==> config.mk <==
export PLATFORM = ihp-sg13g2
export DESIGN_NAME = sync_timing_gen
export DESIGN_NICKNAME = d
export VERILOG_FILES = /design/src/rtl/sync_timing_gen.sv
export SDC_FILE = /design/constraint.sdc
export NUM_CORES = 1
export LEC_CHECK = 0
export ABC_AREA = 0
export BUFFER_PORTS_ARGS = -buffer_cell sg13g2_buf_2
export CAP_MARGIN = 20
export CORE_MARGIN = 20
export CORE_UTILIZATION = 56
export CTS_CLUSTER_DIAMETER = 120
export CTS_CLUSTER_SIZE = 4
export DETAILED_ROUTE_END_ITERATION = 16
export PLACE_DENSITY = 0.81
export SYNTH_ARGS = -nofsm -noshare
export SYNTH_HDL_FRONTEND = slang
export SYNTH_SLANG_ARGS = --single-unit
==> constraint.sdc <==
create_clock -name clk -period 1.9 [get_ports clk]
set_clock_uncertainty 0.2 [all_clocks]
set_input_delay 0 -clock clk [delete_from_list [all_inputs] [get_ports clk]]
set_output_delay 0 -clock clk [all_outputs]
set_load 0.1 [all_outputs]
==> src/rtl/sync_timing_gen.sv <==
// sync_timing_gen
//   Generates one axis of a video-style timing period: SYNC, back porch,
//   ACTIVE and front porch phases. Each phase lasts its *_LEN enabled ticks.
//   The wrap strobe can drive the i_en of a second instance, so two
//   instances cascade into a horizontal/vertical pair.
//
//   Handshake: there is no valid/ready pair. i_en is a qualifier only.
//   State advances on a rising clk edge when i_en=1 and holds otherwise.
//   i_sclr wins over i_en on the same edge.
//
// Ports
//   clk      rising-edge clock
//   i_sclr   synchronous active-high clear (back to SYNC, position 0)
//   i_en     tick enable (upstream o_wrap when cascaded)
//   o_sync   SYNC_POL during SYNC, ~SYNC_POL otherwise
//   o_active 1 during ACTIVE only
//   o_idx    index inside ACTIVE; 0 outside ACTIVE
//   o_phase  0 SYNC, 1 BP, 2 ACTIVE, 3 FP (also the FSM state for debug)
//   o_pos    absolute position, 0..TOTAL-1
//   o_wrap   i_en & (o_pos == TOTAL-1), combinational
module sync_timing_gen #(
   parameter int SYNC_LEN   = 2,
   parameter int BP_LEN     = 33,
   parameter int ACTIVE_LEN = 480,
   parameter int FP_LEN     = 10,
   parameter bit SYNC_POL   = 1'b1,
   parameter int CNT_BIT    = 10,
   parameter int IDX_BIT    = 9
) (
   input  logic               clk,
   input  logic               i_sclr,
   input  logic               i_en,
   output logic               o_sync,
   output logic               o_active,
   output logic [IDX_BIT-1:0] o_idx,
   output logic [1:0]         o_phase,
   output logic [CNT_BIT-1:0] o_pos,
   output logic               o_wrap
);

   localparam int TOTAL = SYNC_LEN + BP_LEN + ACTIVE_LEN + FP_LEN;

   // Reject unsupported configurations at elaboration time.
   if (SYNC_LEN < 1 || BP_LEN < 1 || ACTIVE_LEN < 1 || FP_LEN < 1) begin : g_len_check
      $error("sync_timing_gen: every *_LEN must be at least 1");
   end
   if ((64'd1 << CNT_BIT) < 64'(TOTAL)) begin : g_cnt_check
      $error("sync_timing_gen: CNT_BIT too small for TOTAL");
   end
   if ((64'd1 << IDX_BIT) < 64'(ACTIVE_LEN)) begin : g_idx_check
      $error("sync_timing_gen: IDX_BIT too small for ACTIVE_LEN");
   end

   localparam logic [CNT_BIT-1:0] POS_LAST    = CNT_BIT'(TOTAL - 1);
   localparam logic [CNT_BIT-1:0] SYNC_LAST   = CNT_BIT'(SYNC_LEN - 1);
   localparam logic [CNT_BIT-1:0] BP_LAST     = CNT_BIT'(BP_LEN - 1);
   localparam logic [CNT_BIT-1:0] ACTIVE_LAST = CNT_BIT'(ACTIVE_LEN - 1);
   localparam logic [CNT_BIT-1:0] FP_LAST     = CNT_BIT'(FP_LEN - 1);

   typedef enum logic [1:0] {
      PH_SYNC   = 2'd0,
      PH_BP     = 2'd1,
      PH_ACTIVE = 2'd2,
      PH_FP     = 2'd3
   } phase_t;

   phase_t             phase, phase_nxt;
   logic [CNT_BIT-1:0] cnt, cnt_nxt;
   logic [CNT_BIT-1:0] pos, pos_nxt;
   logic [IDX_BIT-1:0] idx, idx_nxt;
   logic [CNT_BIT-1:0] phase_last;

   // State register
   always_ff @(posedge clk) begin
      if (i_sclr) begin
         phase <= PH_SYNC;
         cnt   <= '0;
         pos   <= '0;
         idx   <= '0;
      end else begin
         phase <= phase_nxt;
         cnt   <= cnt_nxt;
         pos   <= pos_nxt;
         idx   <= idx_nxt;
      end
   end

   // Terminal count of the in-phase counter for the current phase.
   always_comb begin
      phase_last = SYNC_LAST;
      case (phase)
         PH_SYNC:   phase_last = SYNC_LAST;
         PH_BP:     phase_last = BP_LAST;
         PH_ACTIVE: phase_last = ACTIVE_LAST;
         PH_FP:     phase_last = FP_LAST;
         default:   phase_last = SYNC_LAST;
      endcase
   end

   // Next-state logic
   always_comb begin
      phase_nxt = phase;
      cnt_nxt   = cnt;
      pos_nxt   = pos;
      idx_nxt   = idx;
      if (i_en) begin
         pos_nxt = (pos == POS_LAST) ? '0 : pos + 1'b1;
         if (cnt == phase_last) begin
            cnt_nxt = '0;
            case (phase)
               PH_SYNC:   phase_nxt = PH_BP;
               PH_BP:     phase_nxt = PH_ACTIVE;
               PH_ACTIVE: phase_nxt = PH_FP;
               PH_FP:     phase_nxt = PH_SYNC;
               default:   phase_nxt = PH_SYNC;
            endcase
         end else begin
            cnt_nxt = cnt + 1'b1;
         end
         // The index only counts while staying inside ACTIVE. Entering or
         // leaving ACTIVE loads 0, so it never leaks a stale value.
         idx_nxt = (phase == PH_ACTIVE && phase_nxt == PH_ACTIVE) ? idx + 1'b1 : '0;
      end
   end

   // Moore outputs
   assign o_phase  = phase;
   assign o_sync   = (phase == PH_SYNC) ? SYNC_POL : ~SYNC_POL;
   assign o_active = (phase == PH_ACTIVE);
   assign o_idx    = idx;
   assign o_pos    = pos;

   // Combinational, so a cascaded instance steps on the same edge as this wrap.
   assign o_wrap   = i_en & (pos == POS_LAST);

endmodule

==> impl_metrics.json, run 1 <==
{
  "antenna_found_initial": 0,
  "cts.clk_slew.worst_paths_ns": 0.04,
  "dp_cells": 217,
  "hold_class": "in -> reg",
  "io_buffers": 26,
  "h-tree-depth": 3,
  "tap_cells": 0,
  "wl_per_cell_um": 19.78,
  "comb_power_share": 0.089,
  "p_int_mw": 1.112,
  "drv_slew": 0,
  "finalSetupTns_ns": 0,
  "p_seq_frac": 0.673,
  "setup.worst_path.start_class": "flop",
  "vias_per_cell": 5.096,
  "required_ns": 1.80,
  "synth.distinct_cells": 27,
  "postCtsSetupBuffers": 0,
  "final_util": 0.7155,
  "grt_max_degree": 9,
  "cts-root-buf": "buf_4",
  "postSynthAreaPerCell_um2": 17.74,
  "rsz0062_at_grt": "false",
  "core_um2": 4834,
  "antenna-diode-count": 0,
  "netSwitchingFraction": 0.1831,
  "nNetsFinal": 233,
  "fmax_mhz": 657.7,
  "cts_resized": 0,
  "setup_viol": 0,
  "p_clk_frac": 0.238,
  "fanout_violations": 0,
  "yosys_warnings": 1,
  "syn_inst": 161,
  "numCtsBuffers": 9,
  "num_rows": 18,
  "drive_gt1_frac": 0.1616,
  "p_leak_nw": 99.39,
  "syn_area_um2": 2856,
  "yosys-top-cells-count": "nor2_1 (33), dfrbpq_1 (31), xnor2_1 (15), xor2_1 (15), nand2_1 (11)",
  "worst_slew_pin_slew_ns": 0.3136,
  "vdd_drop_max_v": 0.001722,
  "synth_ff_type": "dfrbpq_1",
  "critPathKind": "reg -> reg",
  "overflow": 0,
  "synth_area_leaders": "dfrbpq_1 (53%), nor2_1 (8.4%), xnor2_1 (7.6%), xor2_1 (7.6%), nand3_1 (2.9%)",
  "drt-pass1-iter-count": 4,
  "dr.first_iter.drc_count": 83,
  "grt_usage": 0.05473,
  "synth.most_common_cell": "nor2_1",
  "routabilityCongestion": 0.4783,
  "ant_nets": 0,
  "p_switching_uw": 249.2,
  "ys_seq_area_frac": 0.5318,
  "grt_pass1_wl_mm": 7.372,
  "ios": 27,
  "cts_sinks": 31,
  "status": "finished, final reports clean",
  "cts_tree": "done",
  "ctsLongestPathBuffers": 2,
  "pwr_density_cell_nw_per_um2": 393.5,
  "hpwl_mm": 3.456,
  "cp_max_fo": 8,
  "ys_ff_latch": 31,
  "grt_pass1_vias": 1253,
  "cp.arrival_ns": 1.42,
  "vias": 1167,
  "route.detailed.drc": 0,
  "cts_hold_buf": 2,
  "finalCriticalPeriod_ns": 1.521,
  "slew_headroom": 0.8749,
  "die-area_um2": 12410,
  "period_share": 0.8003,
  "die_width_um": 111.4,
  "yosysTopAreaCellShare": 0.5318,
  "synth_top_area_cell": "dfrbpq_1",
  "end_kind": "flop",
  "wl_mm": 4.530,
  "layoutNonFillerInstCount": 229,
  "synthToLayoutAreaGrowth_pct": 21.09,
  "timing_hold_violations_final": 0,
  "initial_core_util": 0.5908,
  "fp.dieH_um": 111.4,
  "clk_latency_ns": 0.21,
  "drv_cap": 0
}
-- path summary, 6_finish.rpt --
path / startpoint / to / slack [ns] / cells past startpoint
worst max-delay path: cnt[0]$_SDFFE_PP0P_ / o_idx[2]$_SDFFE_PP0P_ / 0.38 / 6
worst min-delay path: i_sclr / o_phase[0]$_SDFFE_PP0P_ / 0.12 / 3
worst max register to register: cnt[0]$_SDFFE_PP0P_ / o_idx[2]$_SDFFE_PP0P_ / 0.38 / 6
worst min register to register: cnt[8]$_SDFFE_PP0P_ / cnt[8]$_SDFFE_PP0P_ / 0.14 / 2
-- sequential cells by signal, summed over array words and instances (netlist names) --
register  cells
o_pos        10
cnt          10
o_phase       2
o_idx         9
-- layout make-up --
class,instances,area [um2]
clock inverter,1,5.443
tie,31,225.0
fill,250,1375
clock buffer,9,130.6
multi-input combinational,120,1252
sequential,31,1519
inverter,4,21.77
timing repair buffer,33,304.8
-- per-stage QoR --
| step | instance area (um2) | setup WS [ns] | hold WS, ns | total power, mW |
|---|---|---|---|---|
| 6_report | 3458 | 0.3794 | 0.1208 | 1.361 |
| 5_1_grt | 3458 | 0.2208 | 0.1224 | 1.408 |
| 4_1_cts | 3458 | 0.3869 | 0.1259 | 1.366 |
| 3_5_place_dp | 3290 | 0.4061 | -0.01155 | 1.043 |
| 3_3_place_gp | 3290 | 0.4866 | -0.01608 | 1.040 |
| 2_1_floorplan | 3077 | 0.06104 | 0.006484 | 1.023 |
-- cells in the final DEF (no fill, tap or decap) --
| cell type | synthesis | layout |
|---|---|---|
| nand2b_1 | 4 | 4 |
| dfrbpq_1 | 31 | 31 |
| and3_1 | 1 | 1 |
| nor2b_2 | 1 | 2 |
| nand3b_1 | 1 | 1 |
| o21ai_1 | 2 | 2 |
| and2_1 | 3 | 3 |
| xnor2_1 | 15 | 15 |
| nand4_1 | 3 | 3 |
| mux2_1 | 2 | 2 |
| nor4_1 | 2 | 2 |
| inv_1 | 4 | 5 |
| a21oi_1 | 1 | 1 |
| tiehi | 1 | 31 |
| dlygate4sd3_1 | 0 | 2 |
| nor3_1 | 7 | 7 |
| nand2_1 | 11 | 11 |
| buf_2 | 0 | 26 |
| or4_1 | 1 | 1 |
| nor2b_1 | 2 | 1 |
| buf_1 | 3 | 5 |
| buf_4 | 1 | 9 |
| nand3_1 | 9 | 9 |
| a21o_1 | 3 | 3 |
| a221oi_1 | 1 | 1 |
| nor2_1 | 33 | 33 |
| and4_1 | 3 | 3 |
| xor2_1 | 15 | 15 |
-- worst max-delay path, stage by stage (launching register included) --
cell	delay (ns)
dfrbpq_1	0.23
nor2b_2	0.14
nand3_1	0.09
a221oi_1	0.30
a21o_1	0.20
buf_1	0.16
nor2_1	0.07
-- routing by layer --
layer | GRT usage | up-vias | routed length [um]
Metal3 | 0.07388 | 10 | 1742
Metal1 | - | 658 | -
Metal5 | 0 | - | 0
Metal2 | 0.1564 | 499 | 2742
Metal4 | 0 | 0 | 45
-- power groups by stage --
stage	combinational, mW	clock (mW)	sequential (mW)
finish	0.121	0.324	0.916
global route	0.131	0.360	0.917
CTS	0.121	0.329	0.916
detailed placement	0.118	0	0.925
global placement	0.116	0	0.925
floorplan	0.0691	0	0.954
-- logic make-up after synthesis --
| family | after synthesis | synth area share |
|---|---|---|
| DFF | 31 | 0.5318 |
| xor gates and xnor gates | 30 | 0.1525 |
| buffers and inverters | 9 | 0.02859 |
| and+or+nand+nor | 81 | 0.2440 |
| other | 1 | 0.002541 |
| AOI/OAI and AO/OA | 7 | 0.02795 |
| muxes | 2 | 0.01271 |
No activity file was read; power rests on OpenSTA's default activity.
==> run 2: changes to the inputs <==
==> constraint.sdc (replaced) <==
create_clock -name clk -period 1.59 [get_ports clk]
set_clock_uncertainty 0.2 [all_clocks]
set_input_delay 0 -clock clk [delete_from_list [all_inputs] [get_ports clk]]
set_output_delay 0 -clock clk [all_outputs]
set_load 0.1 [all_outputs]
==> impl_metrics.json, run 2 (synthesis gave the netlist of run 1 again) <==
{
  "setup.worst_path.start_class": "primary input",
  "setup_viol": 0,
  "fp.dieH_um": 111.4,
  "cp_max_fo": 6,
  "drt-pass1-iter-count": 4,
  "pwr_density_cell_nw_per_um2": 472.4,
  "comb_power_share": 0.088,
  "tap_cells": 0,
  "fanout_violations": 0,
  "critPathKind": "in -> reg",
  "p_clk_frac": 0.262,
  "grt_pass1_wl_mm": 6.933,
  "slowest_stage": "dlygate4sd3_1",
  "cts_resized": 0,
  "die-area_um2": 12410,
  "vdd_drop_max_v": 0.002647,
  "wl_metal2_mm": 2.518,
  "finalCriticalPeriod_ns": 1.494,
  "ios": 27,
  "status": "finished, final reports clean",
  "finalSetupTns_ns": 0,
  "cp.arrival_ns": 1.40,
  "hpwl_mm": 3.356,
  "cp-startpoint": "i_en",
  "antenna_found_initial": 0,
  "max_stage_delay_ns": 0.38,
  "clk_latency_ns": 0.22,
  "total_power_mw": 1.685,
  "worst_slew_pin_slew_ns": 0.2342,
  "nNetsFinal": 235,
  "synthToLayoutAreaGrowth_pct": 24.90,
  "post-place-ws_ns": 0.2147,
  "overflow": 0,
  "drv_cap": 0,
  "routabilityCongestion": 0.4789,
  "cts_sinks": 31,
  "core_um2": 4834,
  "die_width_um": 111.4,
  "netSwitchingFraction": 0.1844,
  "vias": 1150,
  "drive_gt1_frac": 0.2152,
  "path_buf_inv": 4,
  "drv_slew": 0,
  "num_rows": 18,
  "cts_tree": "done",
  "wl_per_cell_um": 18.16,
  "grt_usage": 0.05170,
  "place_area_um2": 3339,
  "cts.clk_slew.worst_paths_ns": 0.04,
  "numCtsBuffers": 9,
  "route.detailed.drc": 0,
  "ant_nets": 0,
  "p_leak_nw": 95.97,
  "hold_start": "cnt[9]$_SDFFE_PP0P_",
  "ctsLongestPathBuffers": 2,
  "vias_per_cell": 4.852,
  "grt_max_degree": 9,
  "wl_metal4_um": 94,
  "multi_input_area_um2": 1286,
  "p_seq_frac": 0.650,
  "cts-root-buf": "buf_4",
  "cp_cell_sequence": "dlygate4sd3_1 > buf_2 > buf_1 > nand3b_1 > nor4_1 > and2_2 > nor3_1 > dlygate4sd3_1",
  "layout_common_cells": "tiehi (31), dfrbpq_1 (28), buf_2 (27)",
  "postCtsSetupBuffers": 0,
  "r2r-start": "cnt[0]$_SDFFE_PP0P_",
  "cp_common_cell": "dlygate4sd3_1",
  "seq_area_um2": 1524,
  "end_kind": "flop",
  "antenna-diode-count": 0,
  "required_ns": 1.49,
  "layout_commonest_cell": "tiehi",
  "critPathTopFamily": "buffers and inverters",
  "h-tree-depth": 3,
  "grt_pass1_vias": 1212,
  "worst_hold_slack_ns": 0.1218,
  "fillers": 226,
  "metal3WireLength_mm": 1.689,
  "fmax_mhz": 669.5,
  "slew_headroom": 0.9066,
  "io_buffers": 26,
  "setup_ws_ns": 0.09627,
  "period_share": 0.9395,
  "wl_mm": 4.303,
  "initial_core_util": 0.5908,
  "hold_class": "reg -> reg",
  "final_cell_area_um2": 3567,
  "dr.first_iter.drc_count": 64,
  "p_switching_uw": 310.7,
  "p_int_mw": 1.374,
  "rsz0062_at_grt": "false",
  "timing_hold_violations_final": 0
}
-- run 2: cell count changes in the layout (fill, tap and decap cells not counted), sizes merged --
cell,delta
dlygate4sd3,+1
buf,+7
-- run 2: what timing repair did --
action                     CTS  global route
setup endpoints to repair    0             0
hold buffers                 3             0
hold endpoints to repair    25             0
-- run 2: final cells by class --
| type | instances | share of cell area |
|---|---|---|
| Clock buffer | 15 | 0.04883 |
| Timing Repair Buffer | 35 | 0.09257 |
| Multi-Input combinational cell | 120 | 0.3606 |
| Clock inverter | 1 | 0.001526 |
| Tie cell | 31 | 0.06307 |
| Inverter | 4 | 0.006104 |
| Sequential cell | 31 | 0.4273 |
-- run 2: layer usage --
layer   vias up  global-route usage  share of wire
Metal1      673                   -              -
Metal2      462              0.1435           0.59
Metal3       15             0.07301           0.39
Metal4        0                   0          0.022
Metal5        -                   0              0
-- run 2: final timing paths --
| check | to | slack (ns) | cells past startpoint |
|---|---|---|---|
| worst max-delay path | o_pos[2]$_SDFFE_PP0P_ | 0.1 | 8 |
| worst min-delay path | cnt[9]$_SDFFE_PP0P_ | 0.12 | 2 |
| worst max register to register | o_phase[1]$_SDFFE_PP0P_ | 0.19 | 6 |
| worst min register to register | cnt[9]$_SDFFE_PP0P_ | 0.12 | 2 |
-- run 2: stage by stage --
| step | utilization | cells |
|---|---|---|
| global route | 0.7380 | 237 |
| CTS | 0.7380 | 237 |
| global placement | 0.6907 | 218 |
| detailed placement | 0.6907 | 218 |
| floorplan | - | 191 |
| finish | 0.7380 | 237 |
-- run 2: power by group through the flow --
stage | clock (mW) | sequential (mW) | combinational (mW)
floorplan | 0 | 1.14 | 0.0840
global placement | 0 | 1.11 | 0.142
detailed placement | 0 | 1.11 | 0.144
CTS | 0.454 | 1.10 | 0.148
global route | 0.484 | 1.10 | 0.159
finish | 0.442 | 1.10 | 0.148
-- run 2: worst min-delay path, stage by stage (launching register included) --
cell and delay [ns]:
dfrbpq_1 0.19, xnor2_1 0.08, nor2_1 0.03
==> run 3: changes to the inputs <==
--- a/config.mk
+++ b/config.mk
@@ -8,6 +8,7 @@
 export ABC_AREA = 0
 export BUFFER_PORTS_ARGS = -buffer_cell sg13g2_buf_2
 export CAP_MARGIN = 20
+export CORE_ASPECT_RATIO = 1.25
 export CORE_MARGIN = 20
 export CORE_UTILIZATION = 56
 export CTS_CLUSTER_DIAMETER = 120
==> impl_metrics.json, run 3 (synthesis gave the netlist of run 1 again) <==
{
  "end_kind": "flop",
  "drv_slew": 0,
  "grt_usage": 0.05522,
  "setup.worst_path.start_class": "flop",
  "cts_sinks": 31,
  "num_rows": 20,
  "cp_max_fo": 6,
  "antenna_found_initial": 0,
  "whs_path_depth": 3,
  "fillers": 222,
  "wl_per_cell_um": 19.41,
  "clk_latency_ns": 0.22,
  "drt-pass1-iter-count": 4,
  "path_buf_inv": 1,
  "grt_max_degree": 9,
  "hpwl_mm": 3.526,
  "layout_common_cells": "tiehi (31), dfrbpq_1 (28), buf_2 (27)",
  "hold_start": "i_sclr",
  "tap_cells": 0,
  "synthToLayoutAreaGrowth_pct": 25.16,
  "vias_per_cell": 5.193,
  "overflow": 0,
  "dp_cells": 219,
  "cts-root-buf": "buf_4",
  "cts.clk_slew.worst_paths_ns": 0.04,
  "status": "finished, final reports clean",
  "numCtsBuffers": 9,
  "ant_nets": 0,
  "worst_slew_pin_slew_ns": 0.2328,
  "period_share": 0.8891,
  "reg2regPathDepth": 6,
  "dr.first_iter.drc_count": 41,
  "core_um2": 4790,
  "antenna-diode-count": 0,
  "hold_class": "in -> reg",
  "initial_core_util": 0.5962,
  "ctsLongestPathBuffers": 2,
  "io_buffers": 26,
  "r2r_slack_ns": 0.18,
  "pwr_density_cell_nw_per_um2": 473.3,
  "grt_pass1_wl_mm": 7.315,
  "cp_cell_sequence": "nor2b_2 > nand3_1 > a221oi_1 > buf_1 > and3_1 > mux2_1",
  "worst_hold_slack_ns": 0.1197,
  "reg2reg_to": "o_phase[1]$_SDFFE_PP0P_",
  "drv_cap": 0,
  "cp.arrival_ns": 1.32,
  "slowest_stage": "dfrbpq_1",
  "critPathKind": "reg -> reg",
  "routabilityCongestion": 0.4759,
  "finalSetupTns_ns": 0,
  "required_ns": 1.49,
  "p_leak_nw": 91.33,
  "fanout_violations": 0,
  "timing_hold_violations_final": 0,
  "fp.dieH_um": 119.8,
  "route.detailed.drc": 0,
  "finalCriticalPeriod_ns": 1.414,
  "setup_viol": 0,
  "max_stage_delay_ns": 0.24,
  "grt_pass1_vias": 1219,
  "h-tree-depth": 3,
  "die-area_um2": 12450,
  "layout_commonest_cell": "tiehi",
  "nNetsFinal": 236,
  "critPathTopFamily": "simple AND/OR/NAND/NOR gates",
  "cts_resized": 0,
  "vdd_drop_max_v": 0.003370,
  "wl_mm": 4.619,
  "postCtsSetupBuffers": 0,
  "cts_tree": "done",
  "hold_end": "o_pos[3]$_SDFFE_PP0P_",
  "die_width_um": 103.9,
  "r2r-start": "cnt[0]$_SDFFE_PP0P_",
  "slew_headroom": 0.9072,
  "fmax_mhz": 707.3,
  "ios": 27,
  "vias": 1236,
  "final_util": 0.7462,
  "rsz0062_at_grt": "false",
  "layoutNonFillerInstCount": 238,
  "drive_gt1_frac": 0.2143
}
## run 3: per-stage QoR
stage / power (mW) / worst slack [ns] / area [um2]
6_report: 1.692 / 0.1763 / 3574
5_1_grt: 1.746 / 0.1029 / 3574
4_1_cts: 1.702 / 0.1807 / 3574
3_5_place_dp: 1.254 / 0.1812 / 3346
3_3_place_gp: 1.250 / 0.2546 / 3346
2_1_floorplan: 1.226 / -0.04435 / 3117
## run 3: final cells by class
class	instances	area [um2]	share of cell area
sequential	31	1524	0.4264
multi-input combinational	120	1286	0.3599
inverter	4	21.77	0.006091
clock inverter	1	5.443	0.001523
clock buffer	15	174.2	0.04873
timing repair buffer	36	337.5	0.09442
tie	31	225.0	0.06294
## run 3: tightest hold or removal path, delay by kind of cell
kind,cells,cell delay [ns]
simple gates,1,0.05
buf+inv,2,0.45
## run 3: what timing repair did
action	CTS	global route
hold endpoints to repair	22	0
endpoints found under the setup margin	0	0
hold buffers	3	0
## run 3: worst max-delay path by stage
stage	from	end	slack, ns	cells after the start
2_1_floorplan	o_phase[1]$_SDFFE_PP0P_	cnt[0]$_SDFFE_PP0P_	-0.04	5
3_3_place_gp	cnt[0]$_SDFFE_PP0P_	o_phase[1]$_SDFFE_PP0P_	0.25	6
3_5_place_dp	cnt[0]$_SDFFE_PP0P_	cnt[0]$_SDFFE_PP0P_	0.18	6
4_1_cts	cnt[0]$_SDFFE_PP0P_	o_phase[1]$_SDFFE_PP0P_	0.18	6
5_1_grt	o_pos[1]$_SDFFE_PP0P_	o_pos[4]$_SDFFE_PP0P_	0.10	5
6_report	cnt[0]$_SDFFE_PP0P_	o_phase[1]$_SDFFE_PP0P_	0.18	6
## run 3: power breakdown
| group | switching, mW | internal (mW) |
|---|---|---|
| logic | 0.106 | 0.0442 |
| clock network | 0.195 | 0.251 |
| registers | 0.0175 | 1.08 |
| total | 0.318 | 1.37 |
## run 3: routing by layer
metal / up-vias / global-route usage / wire length, um
Metal1: 675 / - / -
Metal2: 548 / 0.1624 / 2824
Metal3: 13 / 0.07170 / 1758
Metal4: 0 / 0 / 35
Metal5: - / 0 / 0
